==> config.mk <==
export PLATFORM = ihp-sg13g2
export DESIGN_NAME = br_update_queue
export DESIGN_NICKNAME = d
export VERILOG_FILES = /design/src/rtl/br_update_queue.sv
export SDC_FILE = /design/constraint.sdc
export NUM_CORES = 1
export LEC_CHECK = 0
export ABC_AREA = 1
export BUFFER_PORTS_ARGS = -buffer_cell sg13g2_buf_2
export CORE_MARGIN = 22
export CORE_UTILIZATION = 50
export DETAILED_ROUTE_END_ITERATION = 7
export PLACE_DENSITY = 0.69
export SYNTH_ARGS = -nofsm -noshare
export SYNTH_HDL_FRONTEND = slang
export SYNTH_SLANG_ARGS = --single-unit
==> constraint.sdc <==
create_clock -name clk -period 5.8 [get_ports clk]
set_input_delay 0.58 -clock clk [delete_from_list [all_inputs] [get_ports clk]]
set_output_delay 0.58 -clock clk [all_outputs]
set_load 0.01 [all_outputs]
==> src/rtl/br_update_queue.sv <==
// Branch update queue: holds predicted branches until execute resolves them,
// then retires them in order as predictor update records.
module br_update_queue #(
  parameter int unsigned DEPTH     = 16,
  parameter int unsigned HIST_BITS = 8,
  parameter int unsigned CTR_BITS  = 2,
  parameter int unsigned ADDR_BITS = 32,
  parameter int unsigned RES_PORTS = 2
) (
  input  logic                                        clk,
  input  logic                                        rst,
  input  logic                                        alloc_valid,
  output logic                                        alloc_ready,
  input  logic [ADDR_BITS-1:0]                        alloc_pc,
  input  logic [HIST_BITS-1:0]                        alloc_hist,
  input  logic [CTR_BITS-1:0]                         alloc_ctr,
  input  logic                                        alloc_pred_taken,
  output logic [$clog2(DEPTH)-1:0]                    alloc_tag,
  input  logic [RES_PORTS-1:0]                        res_valid,
  input  logic [RES_PORTS-1:0][$clog2(DEPTH)-1:0]     res_tag,
  input  logic [RES_PORTS-1:0]                        res_taken,
  input  logic [RES_PORTS-1:0]                        res_is_cond,
  input  logic [RES_PORTS-1:0]                        res_tgt_mispred,
  output logic [RES_PORTS-1:0]                        upd_valid,
  output logic [RES_PORTS-1:0][ADDR_BITS-1:0]         upd_addr,
  output logic [RES_PORTS-1:0][HIST_BITS-1:0]         upd_hist,
  output logic [RES_PORTS-1:0][CTR_BITS-1:0]          upd_ctr,
  output logic [RES_PORTS-1:0]                        upd_exec_taken,
  output logic [RES_PORTS-1:0]                        upd_is_cond,
  output logic [RES_PORTS-1:0]                        upd_mispred,
  output logic                                        flush
);
  localparam int unsigned TAG_W = $clog2(DEPTH);
  localparam int unsigned CNT_W = TAG_W + 1;

  logic [DEPTH-1:0]     valid;
  logic [DEPTH-1:0]     resolved;
  logic [ADDR_BITS-1:0] pc_q    [DEPTH];
  logic [HIST_BITS-1:0] hist_q  [DEPTH];
  logic [CTR_BITS-1:0]  ctr_q   [DEPTH];
  logic [DEPTH-1:0]     pred_q;
  logic [DEPTH-1:0]     taken_q;
  logic [DEPTH-1:0]     cond_q;
  logic [DEPTH-1:0]     misp_q;

  logic [TAG_W-1:0]     head;
  logic [TAG_W-1:0]     tail;
  logic [CNT_W-1:0]     count;
  logic                 live;

  logic [RES_PORTS-1:0]            ret;
  logic [RES_PORTS-1:0][TAG_W-1:0] ret_idx;
  logic [CNT_W-1:0]                n_ret;
  logic                            flush_now;
  logic [TAG_W-1:0]                flush_idx;
  logic                            chain;
  logic [RES_PORTS-1:0]            res_apply;
  logic                            alloc_fire;

  // In-order retire: the chain breaks at the first non-retirable entry or
  // right after a mispredicted one, which also triggers the flush.
  always_comb begin
    ret       = '0;
    ret_idx   = '0;
    n_ret     = '0;
    flush_now = 1'b0;
    flush_idx = '0;
    chain     = 1'b1;
    for (int unsigned k = 0; k < RES_PORTS; k++) begin
      ret_idx[k] = head + TAG_W'(k);
      if (chain && valid[ret_idx[k]] && resolved[ret_idx[k]]) begin
        ret[k] = 1'b1;
        n_ret  = n_ret + CNT_W'(1);
        if (misp_q[ret_idx[k]]) begin
          flush_now = 1'b1;
          flush_idx = ret_idx[k];
          chain     = 1'b0;
        end
      end else begin
        chain = 1'b0;
      end
    end
  end

  // A flush retires or invalidates every valid entry, so all resolves that
  // cycle are dropped; lower-numbered ports shadow higher ones on a tag clash.
  always_comb begin
    res_apply = '0;
    for (int unsigned p = 0; p < RES_PORTS; p++) begin
      res_apply[p] = res_valid[p] && valid[res_tag[p]] && !resolved[res_tag[p]] && !flush_now;
      for (int unsigned q = 0; q < p; q++) begin
        if (res_valid[q] && (res_tag[q] == res_tag[p])) res_apply[p] = 1'b0;
      end
    end
  end

  assign alloc_ready = live && (count < CNT_W'(DEPTH)) && !flush_now;
  assign alloc_fire  = alloc_valid && alloc_ready;
  assign alloc_tag   = tail;

  always_ff @(posedge clk or negedge rst) begin
    if (!rst) begin
      valid    <= '0;
      resolved <= '0;
      head     <= '0;
      tail     <= '0;
      count    <= '0;
      live     <= 1'b0;
    end else begin
      live <= 1'b1;
      head <= head + n_ret[TAG_W-1:0];
      if (flush_now) begin
        valid <= '0;
        tail  <= flush_idx + TAG_W'(1);
        count <= '0;
      end else begin
        tail  <= tail + TAG_W'(alloc_fire);
        count <= count + CNT_W'(alloc_fire) - n_ret;
        for (int unsigned k = 0; k < RES_PORTS; k++) begin
          if (ret[k]) valid[ret_idx[k]] <= 1'b0;
        end
        for (int unsigned p = 0; p < RES_PORTS; p++) begin
          if (res_apply[p]) resolved[res_tag[p]] <= 1'b1;
        end
        if (alloc_fire) begin
          valid[tail]    <= 1'b1;
          resolved[tail] <= 1'b0;
        end
      end
    end
  end

  always_ff @(posedge clk) begin
    if (alloc_fire) begin
      pc_q[tail]   <= alloc_pc;
      hist_q[tail] <= alloc_hist;
      ctr_q[tail]  <= alloc_ctr;
      pred_q[tail] <= alloc_pred_taken;
    end
    for (int unsigned p = 0; p < RES_PORTS; p++) begin
      if (res_apply[p]) begin
        taken_q[res_tag[p]] <= res_taken[p];
        cond_q[res_tag[p]]  <= res_is_cond[p];
        misp_q[res_tag[p]]  <= res_is_cond[p] ? (res_taken[p] != pred_q[res_tag[p]])
                                              : res_tgt_mispred[p];
      end
    end
  end

  always_ff @(posedge clk or negedge rst) begin
    if (!rst) begin
      upd_valid      <= '0;
      upd_addr       <= '0;
      upd_hist       <= '0;
      upd_ctr        <= '0;
      upd_exec_taken <= '0;
      upd_is_cond    <= '0;
      upd_mispred    <= '0;
      flush          <= 1'b0;
    end else begin
      flush <= flush_now;
      for (int unsigned k = 0; k < RES_PORTS; k++) begin
        upd_valid[k]      <= ret[k];
        upd_addr[k]       <= ret[k] ? pc_q[ret_idx[k]]   : '0;
        upd_hist[k]       <= ret[k] ? hist_q[ret_idx[k]] : '0;
        upd_ctr[k]        <= ret[k] ? ctr_q[ret_idx[k]]  : '0;
        upd_exec_taken[k] <= ret[k] && taken_q[ret_idx[k]];
        upd_is_cond[k]    <= ret[k] && cond_q[ret_idx[k]];
        upd_mispred[k]    <= ret[k] && misp_q[ret_idx[k]];
      end
    end
  end

endmodule
==> Word-level counts from Yosys, hierarchy flattened <==
Memories as Yosys holds them, arrays and structs flattened.
Index checks and enable logic that the tools add are counted.
{ "totals": {"register_bits": 203, "ram_bits": 672, "input_bits": 62, "out_inout_bits": 98, "word_cells": 174, "mem_count": 3} }
{ "op_classes": {"addsub": 7, "order_cmp": 11, "n_eq_ne": 3, "n_mux": 93, "bitwise_logic": 9, "reduce_logical": 27} }
{ "mem_list": {"columns": ["memory", "words", "width", "read_ports", "rd_ports_with_merged_regs", "wr", "line", "rtl"], "rows": [
  ["pc_q", 16, 32, 2, 0, 1, "38", "logic [ADDR_BITS-1:0] pc_q [DEPTH];"],
  ["hist_q", 16, 8, 2, 0, 1, "39", "logic [HIST_BITS-1:0] hist_q [DEPTH];"],
  ["ctr_q", 16, 2, 2, 0, 1, "40", "logic [CTR_BITS-1:0] ctr_q [DEPTH];"]
]} }
{ "op_table": {"columns": ["op", "n"], "rows": [
  ["$mux W16", 17],
  ["$bwmux W16", 7],
  ["$bmux W1 S4", 16],
  ["$mux W32", 2],
  ["$and A16 B16 Y16", 3],
  ["$not A16 Y16", 3],
  ["$or A16 B16 Y16", 3],
  ["$mux W1", 35],
  ["$lt A4 B5 Y1 const B", 5],
  ["$logic_and A1 B1 Y1", 24],
  ["$demux W1 S4", 5],
  ["$ge A4 B1 Y1 const B", 5],
  ["$mux W4", 5],
  ["$mux W8", 2],
  ["$mux W5", 2],
  ["$add A4 B1 Y4 const B", 2],
  ["$add A5 B1 Y5", 1],
  ["$add A5 B1 Y5 const B", 1],
  ["$lt A5 B5 Y1 const B", 1],
  ["$sub A5 B5 Y5", 1],
  ["$add A4 B1 Y4", 1],
  ["$add A4 B4 Y4", 1],
  ["$eq A4 B4 Y1", 1],
  ["$mux W2", 2],
  ["2 further kinds", 5]
]} }

==> Logic depth before layout (Yosys ltp) <==
Gate-level depths: netlist of run 1.
{ "depth": {"ltp_word": 16, "depth_mapped": 25, "mapped_depth_nobuf": 22} }

==> Worst setup path after synthesis of run 1 <==
OpenSTA, ideal clock, no wires.
{ "synth_timing": {"path_kind": "reg-to-output", "startpoint": "register head[2]", "endpoint": "output port alloc_ready", "arrival_ns": 1.539, "t_required_ns": 5.220, "setup_slack_ns": 3.681, "stages_incl_launch_ff": 20, "path_buffers": 7, "cell_sequence": "dfrbpq_1 buf_8 nand2_1 buf_8 inv_8 nand2_2 nand2_2 buf_8 nor2_1 buf_4 a21oi_1 nand2_1 nand2_1 nor2_2 a21oi_1 buf_2 buf_4 inv_1 buf_1 nor2b_1"} }
{ "synth_via": {"elab_chain_len": 9, "word_cells_on_any_way": 24, "classes_between": "add/sub (1); mux (18); reduce/logical (5)"} }
{ "synth_lines": {"columns": ["item", "line", "rtl"], "rows": [
  ["start: declaration", "46", "logic [TAG_W-1:0] head;"],
  ["start signal: assignment", "111", "head <= head + n_ret[TAG_W-1:0];"],
  ["branches (longest 6 deep; another with $add A4 B1 Y4)", null, null],
  ["$mux W1 (*)", "71", "if (chain && valid[ret_idx[k]] && resolved[ret_idx[k]]) begin"],
  ["via flush_now", "54", "logic flush_now;"],
  ["$logic_not A1 Y1 (*)", "97", "assign alloc_ready = live && (count < CNT_W'(DEPTH)) && !flush_now;"],
  ["$logic_and A1 B1 Y1 (*)", "97", null],
  ["end: declaration", "13", "output logic alloc_ready,"]
]} }
Mark *: on every way through the listed nets, which the timed path passes. The select of a mux whose other input is x is not followed.

==> Worst setup path after layout of run 1 <==
{ "layout_timing": {"startpoint": "register head[0]", "endpoint": "memory pc_q[6][15]"} }
{ "layout_via": {"elab_chain_len": 12, "word_cells_on_any_way": 27, "classes_between": "add/sub (1); mux (20); reduce/logical (6)"} }
{ "layout_lines": {"columns": ["item", "line", "rtl"], "rows": [
  ["branches (longest 6 deep; another with $add A4 B1 Y4)", null, null],
  ["$mux W1 (*)", "71", null],
  ["$logic_not A1 Y1 (*)", "97", null],
  ["$logic_and A1 B1 Y1 (*)", "97", null],
  ["$logic_and A1 B1 Y1 (*)", "98", "assign alloc_fire = alloc_valid && alloc_ready;"],
  ["$mux W1 (*)", "134", "if (alloc_fire) begin"],
  ["$mux W1 (not written as such) (*)", "135", "pc_q[tail] <= alloc_pc;"],
  ["end: declaration", "38", null]
]} }
Every way passes the cells marked *. The select of a mux whose other input is x is not followed.

==> results of run 1 <==
## logic make-up (layout without fill, tap and decap cells)
kind of cell    count (synthesis)  count (layout)  share of synthesized area
other cells                     1             737                  0.0000911
compound gates               1812            1812                      0.232
simple gates                 1584            1584                      0.154
xor+xnor                       14              14                    0.00255
buf+inv                       677            1114                     0.0733
flops                         875             875                      0.538
## synth_stat cells
library cell,number,share of area
buf_1,347,0.032
buf_16,6,0.0034
a21oi_2,35,0.0064
nor2_2,12,0.0016
nor2b_1,41,0.0047
a21oi_1,285,0.032
nor3_1,16,0.0018
inv_4,4,0.00055
and3_1,5,0.00080
and2_1,19,0.0022
nand2_2,9,0.0012
nor3_2,2,0.00041
o21ai_1,668,0.076
buf_8,27,0.0080
and4_1,2,0.00036
inv_1,155,0.011
buf_2,81,0.0092
a221oi_1,105,0.019
nand2_1,961,0.088
nand2b_2,1,0.00018
nor4_1,7,0.00096
buf_4,51,0.0093
tiehi,1,0.000091
inv_2,5,0.00046
inv_8,1,0.00023
a22oi_1,694,0.094
or3_1,1,0.00016
dfrbpq_1,875,0.54
nor2_1,281,0.026
xnor2_1,13,0.0024
nand2b_1,6,0.00068
xor2_1,1,0.00018
a21o_1,25,0.0040
nand4_1,16,0.0022
nand3_1,205,0.023
## final cells by class
type / instances / area, um2 / share of cell area
Timing Repair Buffer: 819 / 6240 / 0.0676
Clock buffer: 130 / 5900 / 0.0639
Multi-Input combinational cell: 3410 / 31000 / 0.336
Sequential cell: 875 / 42900 / 0.464
Tie cell: 737 / 5350 / 0.0580
Inverter: 165 / 942 / 0.0102
## power by group through the flow
| stage | registers [mW] | logic [mW] | clock network [mW] |
|---|---|---|---|
| floorplan | 11.7 | 4.09 | 0 |
| global placement | 12.1 | 6.17 | 0 |
| detailed placement | 12.1 | 6.29 | 0 |
| CTS | 12.1 | 6.32 | 5.06 |
| global route | 12.2 | 7.05 | 5.27 |
| finish | 12.1 | 6.48 | 5.07 |
## worst register-to-register path, delay by kind of cell (launching register included)
family	cells	stage delay, ns
and+or+nand+nor	11	2.53
buffers and inverters	5	1.22
DFF	1	0.35
AOI/OAI and AO/OA	1	0.13
## metal layers
metal   part of all wire  track usage  vias to the layer above  routed length, um
Metal1                 -            -                    19847                  -
Metal2              0.45        0.317                    19778              96800
Metal3              0.46        0.227                     2396              98600
Metal4             0.081       0.0119                      114              17500
Metal5            0.0080      0.00244                        -               1720
## placed cells by master (no fill, tap or decap), types with 12 or more instances in the layout
cell type    n
a21oi_2     35
nor2b_1     41
buf_16     130
inv_1      155
tiehi      737
nor2_1     281
dfrbpq_1   875
a21oi_1    285
and2_1      19
nor3_1      16
xnor2_1     13
nor2_2      12
a21o_1      25
nand3_1    205
nand4_1     16
buf_2      165
buf_1      654
a22oi_1    694
nand2_1    961
a221oi_1   105
o21ai_1    668
## stage by stage
step / instances / hold WS (ns)
2_1_floorplan: 5699 / 0.268
6_report: 6136 / 0.289
3_5_place_dp: 6006 / 0.285
3_3_place_gp: 6006 / 0.280
5_1_grt: 6136 / 0.313
4_1_cts: 6136 / 0.293
## registers in the layout (all words and copies together) (netlist names), 2 cells and up
register        flops
alloc_tag           4
cond_q             16
count               5
ctr_q              32
head                4
hist_q            128
misp_q             16
pc_q              512
pred_q             16
resolved           16
taken_q            16
upd_addr           64
upd_ctr             4
upd_exec_taken      2
upd_hist           16
upd_is_cond         2
upd_mispred         2
upd_valid           2
valid              16
## worst min path at each step
stage | slack (ns) | cells past startpoint | from | end
after detailed placement | 0.29 | 2 | ctr_q[0][1] | ctr_q[0][1]
after CTS | 0.29 | 2 | ctr_q[0][1] | ctr_q[0][1]
after global placement | 0.28 | 2 | ctr_q[0][1] | ctr_q[0][1]
final | 0.29 | 2 | ctr_q[0][1] | ctr_q[0][1]
after floorplan | 0.27 | 2 | ctr_q[0][1] | ctr_q[0][1]
after global routing | 0.31 | 2 | ctr_q[0][1] | ctr_q[0][1]
==> out/metrics.yaml, run 1 <==
worst_setup_path:
  cp_common_cell: "buf_1"
  cp-endpoint: "pc_q[6][15]"
  crit_type: "flop to flop"
  reg2reg_slack_ns: 1.42
  cpMaxStageDelayCell: "nand2_1"
  startpoint: "head[0]"
  cp.required_ns: 6.02
  crit_buf_inv: 5
  arrival_ns: 4.61
  reg2reg_to: "pc_q[6][15]"
  cp_cell_sequence: "nand2_2, buf_1, nand2_1, nand2_1, buf_1, nor2_1, nand2_1, nand3_1, nand3_1, nand3_1, nand4_1, nor3_2, nand2_1, buf_1, buf_1, buf_1, o21ai_1"
  cp.depth: 17
  critPathCaptureType: "flop"
  reg2reg_from: "head[0]"
  cp_max_fo: 8
  slowest_delay_ns: 0.52
  worst-r2r-cell-count: 17
  crit_family: "simple AND/OR/NAND/NOR gates"
  cp-start-kind: "flop"
sta:
  maxSlewViolCount: 0
  fin_ws_ns: 1.42
  finClkSkew_ns: 0.0125
  min_period_ns: 4.38
  hold_viol_final: 0
  drv_fanout: 1
  setup_tns_ns: 0
  worstMarginPinSlew_ns: 0.651
  rsz0062_at_grt: "no"
  setup_viol: 0
  final.period_utilization: 0.756
  fmax_mhz: 228
  timing.slew.headroom: 0.740
pwr:
  pwr-share-comb: 0.274
  p_leak_nw: 4610
  power_frac_seq: 0.511
  p_per_area_nw_per_um2: 256
  p_sw_frac: 0.316
  p_int_mw: 16.2
  power.switching_mw: 7.47
  clockPowerShare: 0.215
  finalPower_mw: 23.6
  irDropWorstVdd_mv: 8.82
detailed_routing:
  first_pass_iters: 5
  routed_via_density: 6.87
  routed_wl_mm: 215
  drt_iter0_markers: 3425
  routed-via-count: 42135
  ant_nets: 0
  avgRoutedWirePerCell_um: 35.0
  drcViolationCount: 0
flow_run:
  maxCapViolCount: 0
run_status:
  status: "finished with violations"
  violations: "max-fanout violations"
placed_design:
  globalplace.congestion: 0.536
  port-buffer-count: 159
  dp_hpwl_mm: 163
  pre_cts_ws_ns: 1.58
  postPlaceCellArea_um2: 86400
die:
  die_w_um: 443
  num_rows: 105
  die-area_um2: 197000
  taps: 0
  ioPinCount: 160
  core_area_um2: 158000
  die-height_um: 443
  start_util: 0.504
clock_tree:
  cts.path.max_buffers: 3
  clk_pin_slew_ns: 0.03
  cts_resized: 0
  htreeDepth: 4
  cts-hold-fix-buffers: 0
  clkSinkCount: 875
  clock_latency_ns: 0.37
  cts_buffers: 127
  clockRootBuffer: "buf_16"
  postCtsSetupBuffers: 0
  cts_tree: "done"
finish:
  syn2layout_area_growth_pct: 15.8
  fillers: 8431
  drive_above_1_share: 0.0593
  final_area_um2: 92300
  num-nets-final: 6197
  fin_util: 0.583
  antenna_cells: 0
grt:
  grt.total_usage: 0.137
  grt_overflow_total: 0
  grt_pass1_wl_mm: 311
  grt_start_max_net_pins: 17
  antenna_found_initial: 0
  grt_pass1_vias: 39784
yosys:
  yosysWarnings: 1
  synth_area_um2: 79700
  ys_ff_latch: 875
  synth_cells: 4963
  synth.avg_cell_area_um2: 16.1
  synth_cell_type_count: 35
  seq_area_frac_synth: 0.538
min_path:
  hp-class: "flop to flop"
(Power assumes the default switching activity.)
==> inputs of run 2 (changes only) <==
- clock period: 5.8 -> 4.4 ns (I/O delays scaled with it)
==> run 2 against run 1 <==
  * Via count is 0.53% lower
  * The flow still finishes with violations (max-fanout violations)
  * Wire length is 1.0% lower
  * Clock-buffer cell count stayed put
  * Utilization is 0.15 points higher
  * Final area is 0.27% higher
  * Combinational power is 31% higher
  * Critical path type unchanged
==> out/metrics.yaml, run 2 (synthesis gave the netlist of run 1 again) <==
finish:
  fillers: 8429  # -0.024%
  stdcell_count: 6165  # +0.47%
  largest_reg_flops: 512  # unchanged
  drive_above_1_share: 0.0616  # +0.00233
  final_cell_mix: "nand2_1 (960), dfrbpq_1 (875), tiehi (737)"
  regMostFlops: "pc_q"
  layout_commonest_cell: "nand2_1"
  reg_top3: "pc_q: 512 flops, hist_q: 128 flops, upd_addr: 64 flops"
  syn2layout_area_growth_pct: 16.1
  num-nets-final: 6225  # +0.45%
pwr:
  p_leak_nw: 4600  # -0.24%
  p_per_area_nw_per_um2: 336  # +31%
  irDropWorstVdd_mv: 19.9  # +130%
grt:
  antenna_found_initial: 1  # +1
  grt_pass1_vias: 39708  # -0.19%
  grt_overflow_total: 0  # unchanged
  grt.total_usage: 0.136  # -0.00173
  grt_start_max_net_pins: 17  # unchanged
  grt_pass1_wl_mm: 308  # -0.94%
placed_design:
  globalplace.congestion: 0.527  # -1.6%
  dp_hpwl_mm: 161  # -1.3%
  dpl.cell_count: 6034  # +0.47%
  port-buffer-count: 159  # unchanged
  pre_cts_ws_ns: 0.371  # -1.21 ns
sta:
  setup_viol: 0  # unchanged
  finClkSkew_ns: 0.0151  # +0.00265 ns
  setup_tns_ns: 0  # unchanged
  hold_viol_final: 0  # unchanged
  min_period_ns: 4.14  # -0.242 ns
  rsz0062_at_grt: "no"
  drv_fanout: 1  # unchanged
  fmax_mhz: 241  # +5.8%
  timing.slew.headroom: 0.674  # -0.0663
  fin_ws_ns: 0.258  # -1.16 ns
  final.period_utilization: 0.941  # +0.186
  worstMarginPinSlew_ns: 0.817  # +0.166 ns
  maxSlewViolCount: 0  # unchanged
detailed_routing:
  wl_metal4_mm: 14.8  # -15%
  wl_metal2_mm: 96.3  # -0.55%
  routed_via_density: 6.80  # -1.0%
  ant_nets: 0  # unchanged
  drt_iter0_markers: 3320  # -3.1%
  avgRoutedWirePerCell_um: 34.5  # -1.5%
  first_pass_iters: 7  # +2
  drcViolationCount: 0  # unchanged
  routed-via-count: 41910  # -0.53%
  routed_wl_mm: 212  # -1.0%
  dr_wl_metal3_mm: 101  # +2.1%
clock_tree:
  clock_latency_ns: 0.37  # about the same
  cts.path.max_buffers: 3  # unchanged
  clk_pin_slew_ns: 0.03  # about the same
  cts_buffers: 127  # unchanged
  htreeDepth: 4  # unchanged
  clockRootBuffer: "buf_16"
  clkSinkCount: 875  # unchanged
  postCtsSetupBuffers: 0  # unchanged
  cts_tree: "done"
die:
  die_w_um: 443  # unchanged
  core_area_um2: 158000  # unchanged
  die-height_um: 443  # unchanged
  die-area_um2: 197000  # unchanged
  taps: 0  # unchanged
  start_util: 0.504  # unchanged
  num_rows: 105  # unchanged
  ioPinCount: 160  # unchanged
worst_setup_path:
  reg2reg_from: "head[0]"
  cpMaxStageDelayCell: "nor2b_1"
  cp_cell_sequence: "buf_1, nand2_2, buf_1, xnor2_1, buf_1, nor2_2, nand2_1, nand3_1, nand3_1, nand4_1, nor2b_1, nand2_1, buf_1, buf_1, buf_1, o21ai_1"
  startpoint: "head[0]"
  crit_family: "simple AND/OR/NAND/NOR gates"
  slowest_delay_ns: 0.57  # +0.05 ns
  critPathCaptureType: "flop"
  arrival_ns: 4.37  # -0.24 ns
  cp-start-kind: "flop"
  cp_common_cell: "buf_1"
  crit_buf_inv: 6  # +1
  cp_max_fo: 8  # unchanged
  cp.required_ns: 4.62  # -1.40 ns
  crit_type: "flop to flop"
min_path:
  hp-class: "input pin to flop"
  hp-start: "alloc_ctr[0]"
run_status:
  status: "finished with violations"
  violations: "max-fanout violations"
flow_run:
  maxCapViolCount: 0  # unchanged
==> run 2: cell types whose count changed in the layout (fill, tap and decap cells not counted) <==
cell,before,now
nand2_2,9,10
nand2_1,961,960
buf_2,165,179
buf_1,654,667
buf_4,0,1
antennanp,0,1
==> run 2: tightest hold or removal path, delay by kind of cell <==
family	cells	cell delay, ns
buf+inv	2	0.10
compound gates	1	0.06
==> run 2: power by group <==
part | total [mW] | internal (mW) | switching (mW)
clock | 6.67 | 4.28 | 2.39
sequential | 15.9 | 14.5 | 1.47
combinational | 8.48 | 2.57 | 5.91
total | 31.1 | 21.3 | 9.76
==> run 2: metrics by stage <==
step / utilization / power [mW] / cell area, um2 / hold WS, ns
5_1_grt: 0.585 / 32.3 / 92500 / 0.182
4_1_cts: 0.584 / 30.8 / 92500 / 0.183
2_1_floorplan: - / 20.8 / 85100 / 0.268
6_report: 0.585 / 31.1 / 92500 / 0.268
3_3_place_gp: 0.547 / 24.0 / 86600 / 0.278
3_5_place_dp: 0.547 / 24.2 / 86600 / 0.282
==> run 2: what timing repair did <==
action,in CTS,in global routing
resized for setup,0,1
hold buffers,0,0
endpoints found under the setup margin,0,4
==> run 2: area by class of cell <==
| type | count | area (um2) | area share |
|---|---|---|---|
| tie cells | 737 | 5350 | 0.0578 |
| flip-flops and latches | 875 | 42900 | 0.463 |
| multi-input cells | 3410 | 31000 | 0.335 |
| diodes | 1 | 5.44 | 0.0000588 |
| inverters | 165 | 942 | 0.0102 |
| repair buffers | 847 | 6480 | 0.0700 |
| clock buffers | 130 | 5900 | 0.0637 |
==> run 2: worst paths after layout <==
| path | to | slack [ns] | cells past startpoint |
|---|---|---|---|
| min in group asynchronous | alloc_tag[3] | 0.42 | 1 |
| hold / removal | ctr_q[9][0] | 0.27 | 3 |
| setup reg to reg | pc_q[0][7] | 0.26 | 16 |
| max in group asynchronous | upd_addr[13] | 2.91 | 5 |
| setup / recovery | pc_q[0][7] | 0.26 | 16 |
| hold reg to reg | pc_q[5][22] | 0.29 | 2 |
==> run 2: per-layer routing <==
metal,vias up,GRT usage,part of all wire
Metal1,19922,-,-
Metal2,19800,0.307,0.45
Metal3,2117,0.234,0.47
Metal4,71,0.00840,0.070
Metal5,-,0.000172,0.0034
